<file path="src/rtl/wb_pkg.sv">
// Purpose : shared writeback-select encodings and register-file geometry.
// Latency : n/a (declarations only).
// Backpressure: n/a.
package wb_pkg;

    localparam int XLEN   = 32;
    localparam int REG_AW = 5;

    // Writeback mux select encodings, shared with the writeback mux and decoder.
    localparam logic [1:0] WB_MEM = 2'b00;
    localparam logic [1:0] WB_ALU = 2'b01;
    localparam logic [1:0] WB_PC4 = 2'b10;

    // Only ALU and PC+4 are legal selects coming from the pipeline side.
    function automatic logic wb_sel_legal(input logic [1:0] sel);
        return (sel == WB_ALU) || (sel == WB_PC4);
    endfunction

endpackage

</file>
<file path="src/rtl/wb_load_fifo.sv">
// Purpose : small power-of-two FIFO holding load responses; wrap-around pointers
//           carrying one extra bit to tell full from empty.
// Latency : head_dat shows the oldest entry combinationally; push visible next cycle.
// Backpressure: push ignored while full, pop ignored while empty (callers gate both).
// Ports   : clk/rst, push/push_dat (write side), pop/head_dat (read side), full, empty.
module wb_load_fifo #(
    parameter int WIDTH = 37,
    parameter int DEPTH = 2
) (
    input  logic             clk,
    input  logic             rst,
    input  logic             push,
    input  logic [WIDTH-1:0] push_dat,
    input  logic             pop,
    output logic [WIDTH-1:0] head_dat,
    output logic             full,
    output logic             empty
);

    localparam int AW = $clog2(DEPTH);

    logic [WIDTH-1:0] mem [DEPTH];
    logic [AW:0]      wr_ptr;
    logic [AW:0]      rd_ptr;

    always_ff @(posedge clk or posedge rst) begin
        if (rst) begin
            wr_ptr <= '0;
            rd_ptr <= '0;
        end else begin
            if (push && !full) begin
                wr_ptr <= wr_ptr + (AW+1)'(1);
            end
            if (pop && !empty) begin
                rd_ptr <= rd_ptr + (AW+1)'(1);
            end
        end
    end

    // Storage needs no reset: entries are only observed once written.
    always_ff @(posedge clk) begin
        if (push && !full) begin
            mem[wr_ptr[AW-1:0]] <= push_dat;
        end
    end

    assign head_dat = mem[rd_ptr[AW-1:0]];
    assign empty    = (wr_ptr == rd_ptr);
    assign full     = (wr_ptr[AW] != rd_ptr[AW]) && (wr_ptr[AW-1:0] == rd_ptr[AW-1:0]);

endmodule

</file>
<file path="src/rtl/wb_port_arbiter.sv">
// Purpose : arbitrates the single regfile write port between pipeline commits and
//           buffered load responses; tracks registers with loads outstanding.
// Latency : grant is combinational; wb_* / rf_* outputs register one cycle after grant.
// Backpressure: ld_ready = !fifo_full (not pop-aware); pipe_ready low stalls the pipeline.
// Ports   : ld_issue/ld_issue_rd (scoreboard set), ld_valid/ld_rd/ld_data/ld_ready
//           (response buffer), pipe_* (commit request), rd_busy (to hazard unit),
//           wb_sel/wb_mem/wb_alu/wb_pc4 (writeback mux), rf_we/rf_rd (regfile port).
module wb_port_arbiter
    import wb_pkg::*;
#(
    parameter int XLEN       = wb_pkg::XLEN,
    parameter int FIFO_DEPTH = 2,
    parameter int MAX_STALL  = 4
) (
    input  logic              clk,
    input  logic              rst,
    input  logic              ld_issue,
    input  logic [REG_AW-1:0] ld_issue_rd,
    input  logic              ld_valid,
    input  logic [REG_AW-1:0] ld_rd,
    input  logic [XLEN-1:0]   ld_data,
    output logic              ld_ready,
    input  logic              pipe_valid,
    input  logic [REG_AW-1:0] pipe_rd,
    input  logic [1:0]        pipe_wb_sel,
    input  logic [XLEN-1:0]   pipe_alu,
    input  logic [XLEN-1:0]   pipe_pc4,
    output logic              pipe_ready,
    output logic [31:0]       rd_busy,
    output logic [1:0]        wb_sel,
    output logic [XLEN-1:0]   wb_mem,
    output logic [XLEN-1:0]   wb_alu,
    output logic [XLEN-1:0]   wb_pc4,
    output logic              rf_we,
    output logic [REG_AW-1:0] rf_rd
);

    localparam int            SW        = $clog2(MAX_STALL + 1);
    localparam logic [SW-1:0] STALL_MAX = SW'(MAX_STALL);

    typedef struct packed {
        logic [REG_AW-1:0] rd;
        logic [XLEN-1:0]   data;
    } ld_resp_t;

    ld_resp_t      push_ent;
    ld_resp_t      head_ent;
    logic          fifo_full;
    logic          fifo_empty;
    logic          l_elig;
    logic          p_elig;
    logic          grant_l;
    logic          grant_p;
    logic [SW-1:0] starve_cnt;
    logic [31:0]   busy_q;
    logic [31:0]   busy_set;
    logic [31:0]   busy_clr;

    // ---------------- load response buffer ----------------
    assign push_ent = '{rd: ld_rd, data: ld_data};
    assign ld_ready = !fifo_full;

    wb_load_fifo #(
        .WIDTH ($bits(ld_resp_t)),
        .DEPTH (FIFO_DEPTH)
    ) u_load_fifo (
        .clk      (clk),
        .rst      (rst),
        .push     (ld_valid && ld_ready),
        .push_dat (push_ent),
        .pop      (grant_l),
        .head_dat (head_ent),
        .full     (fifo_full),
        .empty    (fifo_empty)
    );

    // ---------------- grant ----------------
    // A commit to a register with a load still in flight would be overwritten
    // by the later load response, so it waits until the load has written back.
    assign l_elig = !fifo_empty;
    assign p_elig = pipe_valid && !((pipe_rd != '0) && busy_q[pipe_rd]);

    always_comb begin
        grant_l = 1'b0;
        grant_p = 1'b0;
        if (l_elig && p_elig && (starve_cnt == STALL_MAX)) begin
            grant_p = 1'b1;
        end else if (l_elig) begin
            grant_l = 1'b1;
        end else if (p_elig) begin
            grant_p = 1'b1;
        end
    end

    assign pipe_ready = grant_p;

    // Counts consecutive cycles an eligible commit lost to the load side.
    always_ff @(posedge clk or posedge rst) begin
        if (rst) begin
            starve_cnt <= '0;
        end else if (p_elig && !grant_p) begin
            if (starve_cnt != STALL_MAX) begin
                starve_cnt <= starve_cnt + SW'(1);
            end
        end else begin
            starve_cnt <= '0;
        end
    end

    // ---------------- scoreboard ----------------
    // Set is applied after clear so a same-cycle reissue to the retiring reg stays busy.
    always_comb begin
        busy_set = '0;
        busy_clr = '0;
        if (ld_issue) begin
            busy_set[ld_issue_rd] = 1'b1;
        end
        if (grant_l) begin
            busy_clr[head_ent.rd] = 1'b1;
        end
    end

    always_ff @(posedge clk or posedge rst) begin
        if (rst) begin
            busy_q <= '0;
        end else begin
            busy_q <= ((busy_q & ~busy_clr) | busy_set) & {{31{1'b1}}, 1'b0};
        end
    end

    assign rd_busy = busy_q;

    // ---------------- output stage ----------------
    always_ff @(posedge clk or posedge rst) begin
        if (rst) begin
            wb_sel <= WB_ALU;
            wb_mem <= '0;
            wb_alu <= '0;
            wb_pc4 <= '0;
            rf_we  <= 1'b0;
            rf_rd  <= '0;
        end else if (grant_l) begin
            wb_sel <= WB_MEM;
            wb_mem <= head_ent.data;
            rf_rd  <= head_ent.rd;
            rf_we  <= (head_ent.rd != '0);
        end else if (grant_p) begin
            wb_sel <= pipe_wb_sel;
            wb_alu <= pipe_alu;
            wb_pc4 <= pipe_pc4;
            rf_rd  <= pipe_rd;
            rf_we  <= (pipe_rd != '0) && wb_sel_legal(pipe_wb_sel);
        end else begin
            rf_we  <= 1'b0;
        end
    end

    // ---------------- protocol checks ----------------
    a_legal_sel: assert property (@(posedge clk) disable iff (rst)
        grant_p |-> wb_sel_legal(pipe_wb_sel));

    a_no_reissue: assert property (@(posedge clk) disable iff (rst)
        (ld_issue && (ld_issue_rd != '0)) |-> !busy_q[ld_issue_rd]);

endmodule
</file>
<file path="config.mk">
export PLATFORM = ihp-sg13g2
export DESIGN_NAME = wb_port_arbiter
export DESIGN_NICKNAME = d
export VERILOG_FILES = /design/src/rtl/wb_pkg.sv /design/src/rtl/wb_load_fifo.sv /design/src/rtl/wb_port_arbiter.sv
export SDC_FILE = /design/constraint.sdc
export NUM_CORES = 1
export LEC_CHECK = 0
export ABC_AREA = 1
export BUFFER_PORTS_ARGS = -buffer_cell sg13g2_buf_2
export CORE_MARGIN = 25
export CORE_UTILIZATION = 54
export DETAILED_ROUTE_END_ITERATION = 8
export PLACE_DENSITY = 0.88
export SYNTH_ARGS = -nofsm -noshare
export SYNTH_HDL_FRONTEND = slang
export SYNTH_SLANG_ARGS = --single-unit
</file>
<file path="constraint.sdc">
create_clock -name clk -period 4.76 [get_ports clk]
set_input_delay 0.952 -clock clk [delete_from_list [all_inputs] [get_ports clk]]
set_output_delay 0.952 -clock clk [all_outputs]
set_load 0.005 [all_outputs]
</file>
==> results of run 1 <==
cells in the mapped netlist, types with 8 or more instances:
master	count	area, µm²
nand2_1	227	1650
dfrbpq_1	216	10600
o21ai_1	113	1030
inv_1	66	359
mux2_1	64	1160
nor2_1	56	406
nand2b_1	51	463
a21oi_1	41	372
nand3_1	38	345
buf_1	26	189
nor3_1	15	136
buf_4	9	131
buf_2	8	72.6
worst min path at each step:
stage,endpoint,slack (ns),cells after the start
2_1_floorplan,starve_cnt[0]$_DFF_PP0_,0.24,1
6_report,starve_cnt[0]$_DFF_PP0_,0.28,1
3_3_place_gp,starve_cnt[0]$_DFF_PP0_,0.25,1
3_5_place_dp,starve_cnt[0]$_DFF_PP0_,0.28,1
4_1_cts,starve_cnt[0]$_DFF_PP0_,0.28,1
5_1_grt,u_load_fifo.wr_ptr[1]$_DFFE_PP0P_,0.30,1
layer usage:
layer,wire [µm],track usage,part of all wire,vias to the layer above
Metal5,25,0,0.00063,-
Metal4,1300,0.00126,0.033,5
Metal3,17900,0.154,0.45,196
Metal2,20400,0.242,0.51,3585
Metal1,-,-,-,4026
area by class of cell:
| class | count | area share |
|---|---|---|
| clock buffer | 33 | 0.0639 |
| inverter | 70 | 0.0186 |
| multi-input combinational | 629 | 0.269 |
| sequential | 216 | 0.487 |
| tie | 75 | 0.0251 |
| timing repair buffer | 342 | 0.136 |
cells by family after synthesis:
family / count (synthesis) / share of synthesized area
AND/OR/NAND/NOR: 401 / 0.182
flip-flops: 216 / 0.610
AO/OA/AOI/OAI: 156 / 0.0817
buffers and inverters: 118 / 0.0526
multiplexers: 64 / 0.0669
XOR/XNOR: 8 / 0.00669
other: 2 / 0.000836
flip-flops by register name (all words and copies together) (netlist names):
signal              cells
wb_alu                 32
rf_we                   1
u_load_fifo.wr_ptr      2
starve_cnt              3
wb_mem                 32
u_load_fifo.rd_ptr      2
u_load_fifo.mem        74
wb_sel                  2
rd_busy                31
wb_pc4                 32
rf_rd                   5
per-stage QoR:
stage                     hold WS (ns)  setup slack (ns)  total power, µW  utilization  instance area [µm²]
after global placement           0.254              1.10             6280        0.641                20300
after CTS                        0.284              1.22             7860        0.684                21700
after floorplan                  0.244              1.18             5430            -                17900
after global routing             0.301             0.974             8240        0.684                21700
after detailed placement         0.277             0.941             6390        0.641                20300
final                            0.279              1.16             7830        0.684                21700
worst max-delay path, delay by kind of cell:
kind                   cells  cell delay (ns)
multiplexers               1             0.23
buffers and inverters      9             1.88
AND/OR/NAND/NOR            8             0.71
power groups by stage:
| stage | Combinational (µW) | Sequential, µW | Clock [µW] |
|---|---|---|---|
| global route | 2580 | 4160 | 1500 |
| CTS | 2330 | 4100 | 1440 |
| global placement | 2210 | 4080 | 0 |
| finish | 2310 | 4090 | 1430 |
| floorplan | 1410 | 4020 | 0 |
| detailed placement | 2290 | 4100 | 0 |
==> results by stage, run 1 <==
Status:
- The flow ran to the end, and the final reports show no timing, DRC or antenna violations.

Min path:
- The worst hold path belongs to the class register to register.
- The beginning of the worst hold path is starve_cnt[0]$_DFF_PP0_.

Place:
- Once placement completed, the tool counted placed cells totaling 1332.
- Routability-driven placement finished with a final weighted congestion of 0.637.
- Port buffering added 254 buffers.
- The HPWL after detailed placement is 31100 µm.

CTS:
- The clock transition at the registers of the reported paths is 0.03 ns.
- The total clock sinks is 216.
- CTS placed an instance of buf_8 at the clock tree root.
- The later pin in the worst-skew pair is clocked with a latency of 0.30 ns.
- In this run, post-CTS hold repair placed 0 buffers.
- The buffer count from post-CTS setup fixing is 0.
- The number of clock buffers inserted by TritonCTS is 32.
- The buffer depth of the longest clock path is 3.
- The TritonCTS clock tree is done.
- The H-tree was split into 2 levels.
- Once the clock tree was built, the resizer swapped 0 gates to a different size.

Floorplanning:
- The floorplan has 47 rows.
- The number of top-level design ports is 256.
- From left edge to right edge, the die measures 229 µm.
- The core footprint is 31700 µm².
- The die covers 52600 µm².
- The height of the die is 229 µm.
- The starting density of the core is 0.547.
- The number of well taps is 0.

Route:
- The detail-routed via count per cell is 5.72.
- Dividing the detail-routed wire length by the instance count gives 29.0 µm.
- The post-route antenna net violation count is 0.
- The total via count after detailed routing is 7812.
- Before antenna repair, the detailed router went through 4 iterations.
- After the first detailed-routing iteration, the DRC count stood at 469.
- For this run, design rule violations remaining after detail routing come to 0.
- The total wire length is 39600 µm.

Layout:
- The sequential cells in the finished layout cover a total of 10600 µm².
- Excluding fillers, the count of instances in the completed layout stands at 1365.
- Counting the fill cells in the layout gives 1444.
- In the layout the commonest cells are buf_2, nand2_1, dfrbpq_1.
- In the final layout, the multi-input gates occupy 5850 µm².
- The leading cell type in the layout, fill and taps excluded is buf_2.
- The synthesis-to-finish area growth is 25.1%.
- The number of nets in the layout is 1484.
- The number of antenna diodes in the final layout is 0.
- The share of cells above drive strength 1 is 0.219.

STA:
- At the pin with the least slew margin, the transition time is 0.636 ns.
- Static timing analysis puts the maximum clock frequency at 278 MHz.
- The final setup skew is 0.0108 ns.
- The count of pins over their slew limit is 0.
- Setup violations remaining at the end of the flow were counted as 0.
- The routed design could run at a clock period as short as 3.60 ns.
- Setup repair after global routing left no endpoint under its margin.
- Of the available clock period, the critical path in the final layout requires 0.757.
- The number of endpoints with negative hold slack in the final report is 0.
- The post-route setup TNS is 0 ns.
- In this run the tightest slew margin relative to its limit is 0.746.
- The max-fanout violation count is 0.

Logic synthesis:
- The synthesized netlist contains 28 unique library cells.
- In this run the cell area of the synthesized design comes to 17400 µm².
- The count of warnings emitted by yosys is 1.
- In the synthesized netlist, the number of instances is 965.
- The share of the Yosys chip area taken by registers is 0.610.
- The leading register cell type out of synthesis is dfrbpq_1.
- Each instance of the synthesized netlist takes up on average 18.0 µm².
- The total of flip-flops plus latches after synthesis is 216.

Pwr:
- Of the total power, the share spent switching nets is 0.270.
- Cell internal power was estimated by the tool at 5720 µW.
- Of the total power, registers draw 0.523.
- The clock network power share is 0.182.
- The analysis attributes to cell leakage a power of 0.785 µW.
- Power spread over the standard cell area amounts to 361 nW/µm².
- The switching component of the power is 2110 µW.
- VDD sags by at most 5110 µV.
- The share of total power dissipated in combinational logic is 0.295.

Setup path:
- The kind of start point of the critical path is a primary input.
- The launch point of the critical path is pipe_rd[2].
- The required time at the endpoint of the critical path is 4.93 ns.
- The type of the worst setup path is primary input to register.
- The cell with the largest stage delay on the worst path is nor3_1.
- The worst flop-to-flop path endpoint is wb_alu[3]$_DFFE_PP0P_.
- The worst-case register-to-register setup slack is 2.16 ns.
- The maximum fanout along the worst path is 8.
- The most frequent cell on the critical path is buf_1.
- The cell count of the worst reg-to-reg path is 11.
- The critical path data arrival time is 3.78 ns.
- The nature of the critical path endpoint is a register.
- The capture point of the worst path is wb_alu[3]$_DFFE_PP0P_.
- The critical path goes through buf_2, buf_1, buf_1, buf_1, nand2_1, nand3_1, nand2_1, nand2_1, nand3_1, nand3_1, nand2_1, nor3_1, buf_1, buf_1, buf_1, buf_1, buf_1, mux2_1.
- The startpoint identified for the worst register-to-register timing path is u_load_fifo.wr_ptr[0]$_DFFE_PP0P_.
- The critical path's largest stage delay is 0.30 ns.

Global route:
- The maximum number of pins on one net before global-route repair is 9.
- The wire length of the first global-routing pass is 58600 µm.
- For this run the aggregate overflow at the end of global routing stands at 0.
- The overall track demand over capacity in global routing is 0.0970.
- The via count of the first global-routing pass is 8138.
- The initial antenna violation count is 0.

Flow run:
- The reported max-cap violation count is 0.
(Power assumes the default switching activity.)
==> run 2, diff against run 1 <==
ABC_AREA = 0   (was 1)
clock period = 3.7 ns   (was 4.76 ns; I/O delays follow)
==> run 2 against run 1 <==
Count of clock-buffer cells in the layout is the same; critical path depth fell by 9; sequential power increased by 29%; first-iteration DRC count decreased by 22%; synthesized cell count decreased by 25%; final area decreased by 0.89%; combinational power is 33% higher; clock skew down 0.0058 ns; register-to-register slack worse by 0.77 ns; power up 30%; die area grew 0.52%; largest power group unchanged.
==> results by stage, run 2 <==
Logic synthesis:
- Sorting the synthesized cells by how often they occur yields mux2_1, dfrbpq_1, nor2_1, a21oi_1, nor3_1.
- The leading register cell type out of synthesis is dfrbpq_1.
- Of all cell types, the one taking the most synthesized area is dfrbpq_1.
- The count of warnings emitted by yosys is 1.
- The synthesized area divided by synthesized cell count is 24.1 µm².
- By instance count, the leading cell after synthesis is mux2_1.
- Synthesis inferred 216 register bits.
- The sequential area share after synthesis is 0.606.
- The share of Yosys cell area claimed by the top area cell type is 0.606.
- The synthesized area is 17500 µm².
- Synthesis instantiated 32 different standard cells from the library.
- The synthesized instance count is 726.
- Sorting the synthesized cells by area gives the leading types as dfrbpq_1, mux2_1, nor2_1.

Setup path:
- The number of buffers and inverters on the critical path is 4.
- STA puts the critical path data required time at 2.96 ns.
- The origin of the critical flop-to-flop path is u_load_fifo.rd_ptr[0]$_DFFE_PP0P_.
- The worst register-to-register path has a setup slack of 1.39 ns.
- The worst setup path is of the primary input to output port kind.
- The kind of start point of the critical path is a primary input.
- The maximum fanout along the worst path is 8.
- The worst setup path is captured at an output port.
- The endpoint identified for the worst register-to-register timing path is wb_pc4[27]$_DFFE_PP0P_.
- The top cell family by delay on the critical path is simple AND/OR/NAND/NOR gates.
- The cell with the largest stage delay on the worst path is buf_1.
- The launch point of the critical path is pipe_rd[0].
- Traced cell by cell, the critical path runs through buf_2, buf_1, mux2_1, mux4_1, nor3_1, or4_1, nand2_1, inv_8, buf_2.
- In this run the number of cells on the critical path is 9.
- The number of cells on the worst reg-to-reg path is 10.
- Among the stages of the critical path, the cell type that occurs most often is buf_2.
- In this design, the stage delay of the slowest critical-path cell is 0.22 ns.
- The capture point of the worst path is pipe_ready.
- STA puts the critical path data arrival time at 2.12 ns.

Place:
- The minimum setup slack after placement is 0.722 ns.
- The number of instances in the placed design is 1071.
- Detailed placement finished with a half-perimeter wire length of 30200 µm.
- The final weighted congestion of routability-driven global placement is 0.586.
- The total of buffers placed on input and output ports is 254.

CTS:
- TritonCTS built the clock tree.
- After clock tree synthesis, the clock-pin slew on the worst setup and hold paths is 0.03 ns.
- The clock reaches the later pin of the worst-skew pair after 0.30 ns.
- In this run, post-CTS hold repair placed 0 buffers.
- The buffer depth of the longest clock path is 3.
- Post-CTS timing repair inserted 0 buffers for setup.
- The level count of the clock H-tree is 2.
- Gates resized during post-CTS repair numbered 0.
- The total clock sinks is 216.
- Buffers inserted during clock tree synthesis total 32.
- The root buffer cell chosen for the clock tree is buf_8.

STA:
- The number of endpoints with negative hold slack in the final report is 0.
- The final setup skew is 0.00503 ns.
- The max-fanout violation count is 0.
- The worst slew margin relative to its limit is 0.804.
- Setup repair after global routing left no endpoint under its margin.
- The setup violation total in the final timing report is 0.
- For the pin with the worst max-slew slack, the measured transition is 0.491 ns.
- Setup slack on the critical path of the routed design comes to 0.843 ns.
- The post-route minimum period is 2.86 ns.
- After routing, the total negative slack on setup checks comes to 0 ns.
- The highest attainable clock frequency is 350 MHz.
- Of the available clock period, the critical path in the final layout requires 0.772.
- The count of pins over their slew limit is 0.

Global route:
- The via count of the first global-routing pass is 7058.
- The initial antenna violation count came to 0.
- The first global-routing pass estimated 54500 µm of wire.
- Entering global routing, the biggest net connects 9 pins.
- After global routing the overflow that remains totals 0.
- Across every metal layer, demand over resource in global routing totals 0.0919.

Route:
- The detail-routed via count per cell is 5.99.
- The first TritonRoute pass finished after 4 iterations.
- Wires add up to 37800 µm.
- The DRC violations left is 0.
- The average wire per cell in the routed design is 34.2 µm.
- The total via count after detailed routing is 6616.
- After the first detailed-routing iteration, the DRC count stood at 368.
- The detail route stage leaves a number of antenna-violating nets equal to 0.

Floorplanning:
- Measured along the y axis, the die boundary spans 230 µm.
- The initial utilization of the core area, before any placement, comes to 0.549.
- The floorplan step defined a die boundary enclosing 52800 µm².
- The number of well taps is 0.
- The number of standard-cell rows in the floorplan is 47.
- The width of the die is 230 µm.
- After floorplanning, the core was sized to cover 31800 µm².
- Pin placement for this block handled 256 I/O pins.

Layout:
- The layout filler cell count is 1332.
- The library cell used most frequently in the layout, excluding fill and tap cells, is buf_2.
- Relative to the synthesized area, the layout overhead comes to 23.1%.
- The share of cells above drive strength 1 is 0.264.
- The core occupancy in the finished layout is 0.676.
- The number of flip-flops under the largest register name is 74.
- The number of nets in the layout is 1223.
- The finished layout holds 1104 standard cells, fillers aside.
- In the layout the commonest cells are buf_2, mux2_1, dfrbpq_1.
- 0 antenna diodes ended up in the layout.

Pwr:
- Summed over all cells, the static leakage comes to 0.828 µW.
- The power per cell area is 473 nW/µm².
- The largest voltage drop on the vdd net is 4970 µV.

Flow run:
- Across the run, the number of max-cap violations was 0.

Status:
- The flow ran to the end, and the final reports show no timing, DRC or antenna violations.

Min path:
- The path category of the worst min-delay check is register to register.
- The number of stages on the worst hold path is 1.
==> run 2: cell count changes in the layout (fill, tap and decap cells not counted), sizes merged, moves of 4 or more <==
cell	before	now
a221oi	0	5
buf	375	351
inv	70	16
mux2	64	221
mux4	0	4
nand2	227	18
nand2b	51	11
nand3	38	7
nor2	60	69
nor3	17	37
nor4	0	5
o21ai	113	1
==> run 2: layer usage <==
metal	routed length [µm]	part of all wire	track usage
Metal5	0	0	0
Metal3	16900	0.45	0.144
Metal2	19700	0.52	0.230
Metal4	1240	0.033	0.00335
==> run 2: power by group <==
part	switching (µW)	total (µW)	internal (µW)
clock	636	1830	1190
sequential	456	5290	4830
combinational	1310	3070	1770
==> run 2: worst min-delay path by stage <==
stage / slack [ns] / startpoint / to
2_1_floorplan: 0.27 / u_load_fifo.wr_ptr[1]$_DFFE_PP0P_ / u_load_fifo.wr_ptr[1]$_DFFE_PP0P_
3_5_place_dp: 0.29 / u_load_fifo.wr_ptr[1]$_DFFE_PP0P_ / u_load_fifo.wr_ptr[1]$_DFFE_PP0P_
3_3_place_gp: 0.28 / u_load_fifo.wr_ptr[1]$_DFFE_PP0P_ / u_load_fifo.wr_ptr[1]$_DFFE_PP0P_
6_report: 0.29 / u_load_fifo.wr_ptr[1]$_DFFE_PP0P_ / u_load_fifo.wr_ptr[1]$_DFFE_PP0P_
5_1_grt: 0.31 / u_load_fifo.wr_ptr[1]$_DFFE_PP0P_ / u_load_fifo.wr_ptr[1]$_DFFE_PP0P_
4_1_cts: 0.30 / u_load_fifo.wr_ptr[1]$_DFFE_PP0P_ / u_load_fifo.wr_ptr[1]$_DFFE_PP0P_
==> run 2: worst reg2reg max path: cells and delay by family, from the launching register on <==
kind,cells,stage delay [ns]
simple gates,4,0.76
buf+inv,4,0.71
flops,1,0.31
mux,1,0.23
xor+xnor,1,0.19
==> run 2: area by class of cell <==
class | instances | area, µm² | area share
sequential | 216 | 10600 | 0.492
multi-input combinational | 446 | 6130 | 0.285
timing repair buffer | 318 | 2770 | 0.129
clock buffer | 33 | 1390 | 0.0645
tie | 75 | 544 | 0.0253
inverter | 16 | 99.8 | 0.00464
==> run 2: cell families (layout without fill, tap and decap cells) <==
logic type	Yosys count	in the layout	share of synthesized area
mux	225	225	0.238
other cells	2	75	0.000831
xor+xnor	8	8	0.00665
simple gates	161	161	0.0767
flops	216	216	0.606
buf+inv	62	367	0.0428
compound gates	52	52	0.0293
==> run 2: stage by stage <==
step                      hold slack, ns  area [µm²]  total power (µW)
final                              0.288       21500             10200
after global routing               0.311       21500             10600
after CTS                          0.296       21500             10200
after detailed placement           0.288       20100              8380
after global placement             0.279       20100              8240
after floorplan                    0.268       18000              7400
==> run 3, diff against run 2 <==
CORE_UTILIZATION = 49   (was 54)
PLACE_DENSITY = 0.85   (was 0.88)
clock period = 2.48 ns   (was 3.7 ns; I/O delays follow)
==> run 3 against run 2 <==
Power increased by 50%; flip-flop and latch count unchanged; die area increased by 7.9%; critical endpoint unchanged; highest routed layer unchanged.
==> results by stage, run 3 (same netlist as run 2, synthesis figures left out) <==
Pwr:
- Summed over all cells, the static leakage comes to 1.00 µW.
- The switching component of the power is 3540 µW.
- Of the total power, registers draw 0.515.
- Of the total power, combinational logic draws 0.306.
- The power per cell area is 704 nW/µm².
- VDD sags by at most 6620 µV.
- The design draws 15300 µW.
- Of the total power, the share spent switching nets is 0.232.
- Of the total power, the clock network draws 0.179.
- The cell-internal power is 11700 µW.

Route:
- After detailed routing, the total wire length is 37000 µm.
- Detailed routing inserted a total of 6531 vias.
- The average wire per cell in the routed design is 33.2 µm.
- After detailed routing, the number of remaining DRC violations is 0.
- For this block, the initial DRC count from the detailed router was 379.
- The first-pass detailed-route iteration total is 5.
- The detail-routed via count per cell is 5.87.
- The post-route antenna net violation count is 0.

Min path:
- The number of stages on the worst hold path is 2.
- The path category of the worst min-delay check is register to register.

STA:
- The number of endpoints with negative hold slack in the final report is 0.
- The count of pins over their slew limit is 0.
- Headroom to the max-slew limit came out at 0.837.
- The highest attainable clock frequency is 431 MHz.
- Setup repair after global routing left no endpoint under its margin.
- The post-route minimum period is 2.32 ns.
- The max-fanout violation count is 0.
- Dividing the final minimum period by the clock period gives 0.936.
- Clock skew on the completed layout was measured at 0.00709 ns.
- At the pin with the least slew margin, the transition time is 0.408 ns.
- For the final routed database, the setup TNS stands at 0 ns.
- Setup violations remaining at the end of the flow were counted as 0.

Floorplanning:
- The core footprint is 34900 µm².
- The number of top-level design ports is 256.
- The initial utilization of the core area, before any placement, comes to 0.501.
- The height of the die is 239 µm.
- The die is 239 µm wide.
- The floorplan die area is 57000 µm².
- The number of standard-cell rows in the floorplan is 49.
- The flow inserted 0 tap cells.

Layout:
- The count of antenna diodes in the layout is 0.
- Leaving out fill and tap cells, the most frequent cells in the layout are buf_2, mux2_1, dfrbpq_1.
- Leaving out fill and tap cells, the most frequent cell in the layout is buf_2.
- The final standard cell count with taps included and fillers excluded is 1113.
- The filler cells instantiated in the layout total 1585.
- From synthesis to final layout, the design area changed by 24.0%.
- At the end of the flow, the number of nets in the layout was 1232.
- Of the cells placed in the final design, the portion with a size suffix greater than 1 is 0.275.
- The register with the most flip-flops in the layout has 74 of them.

Setup path:
- Of all nets on the critical path, the largest fanout is 8.
- The cell count of the worst reg-to-reg path is 9.
- The nature of the critical path endpoint is an output port.
- The critical path data arrival time is 1.82 ns.
- Data on the critical path is required at its endpoint by 1.98 ns.
- The kind of start point of the critical path is a primary input.
- The type of the worst setup path is primary input to output port.

CTS:
- TritonCTS built the clock tree.
- The number of hold buffers added after cts is 0.
- The CTS root buffer is buf_8.
- The buffer count from post-CTS setup fixing is 0.
- The clock passes through at most 3 buffers.
- The level count of the clock H-tree is 2.
- The number of clock buffers inserted by TritonCTS is 32.
- The clock latency on the worst-skew pair is 0.30 ns.
- In this run, post-CTS repair resized a total of 0 instances.
- The clock transition at the registers of the reported paths is 0.03 ns.
- The total clock sinks is 216.

Place:
- The HPWL after detailed placement is 29600 µm.
- At the end of routability-driven placement, the weighted congestion stood at 0.589.
- The number of instances in the placed design is 1080.
- In this run the tool buffered the top-level ports with 254 buffer cells.

Status:
- The flow ran to the end, and the final reports show no timing, DRC or antenna violations.

Global route:
- The initial antenna violation count came to 0.
- The via count of the first global-routing pass is 6979.
- For this run, the total global-route usage over all layers was measured as 0.0823.
- The wire length of the first global-routing pass is 53800 µm.
- The residual overflow from global routing is 0.
- The maximum number of pins on one net before global-route repair is 9.

Flow run:
- The tool flagged a number of max-cap violations equal to 0.
## run 3: through the flow
step / hold slack, ns / cell area [µm²] / utilization / worst slack [ns]
2_1_floorplan: 0.268 / 18000 / - / 0.539
3_3_place_gp: 0.278 / 20300 / 0.582 / 0.173
3_5_place_dp: 0.283 / 20300 / 0.582 / 0.0895
4_1_cts: 0.290 / 21700 / 0.622 / 0.180
5_1_grt: 0.306 / 21700 / 0.622 / 0.0981
6_report: 0.291 / 21700 / 0.622 / 0.160
## run 3: critical path, stage by stage
cell and delay [ns]:
buf_2 0.06, buf_4 0.12, buf_1 0.17, mux4_1 0.19, a22oi_1 0.09, and4_1 0.18
or4_1 0.15, nand2_1 0.19, inv_8 0.07, buf_2 0.10
## run 3: cell type report
cell class / count / area, µm² / share of cell area
multi-input cells: 446 / 6130 / 0.283
repair buffers: 327 / 2920 / 0.135
clock buffers: 33 / 1390 / 0.0641
inverters: 16 / 102 / 0.00469
tie cells: 75 / 544 / 0.0251
flip-flops and latches: 216 / 10600 / 0.488
## run 3: routing by layer
metal,wire length (µm),GRT usage,up-vias,share of wire
Metal1,-,-,3422,-
Metal2,18700,0.192,3002,0.50
Metal3,17700,0.141,107,0.48
Metal4,615,0.000976,0,0.017
Metal5,0,0,-,0
## run 3: power by group through the flow
stage / combinational [µW] / sequential [µW] / clock [µW]
2_1_floorplan: 3300 / 7720 / 0
3_3_place_gp: 4570 / 7860 / 0
3_5_place_dp: 4700 / 7900 / 0
4_1_cts: 4710 / 7880 / 2760
5_1_grt: 5060 / 8010 / 2870
6_report: 4670 / 7860 / 2730
## run 3: path summary, 6_finish.rpt
| kind | from | slack [ns] | endpoint |
|---|---|---|---|
| min in group asynchronous | rst | 0.47 | wb_pc4[5]$_DFFE_PP0P_ |
| max in group asynchronous | rst | 1.35 | wb_mem[11]$_DFFE_PP0P_ |
| min reg2reg | wb_sel[0]$_DFFE_PP1P_ | 0.29 | wb_sel[0]$_DFFE_PP1P_ |
| min | wb_sel[0]$_DFFE_PP1P_ | 0.29 | wb_sel[0]$_DFFE_PP1P_ |
| max reg2reg | u_load_fifo.rd_ptr[0]$_DFFE_PP0P_ | 0.47 | wb_alu[16]$_DFFE_PP0P_ |
| max | pipe_rd[0] | 0.16 | pipe_ready |
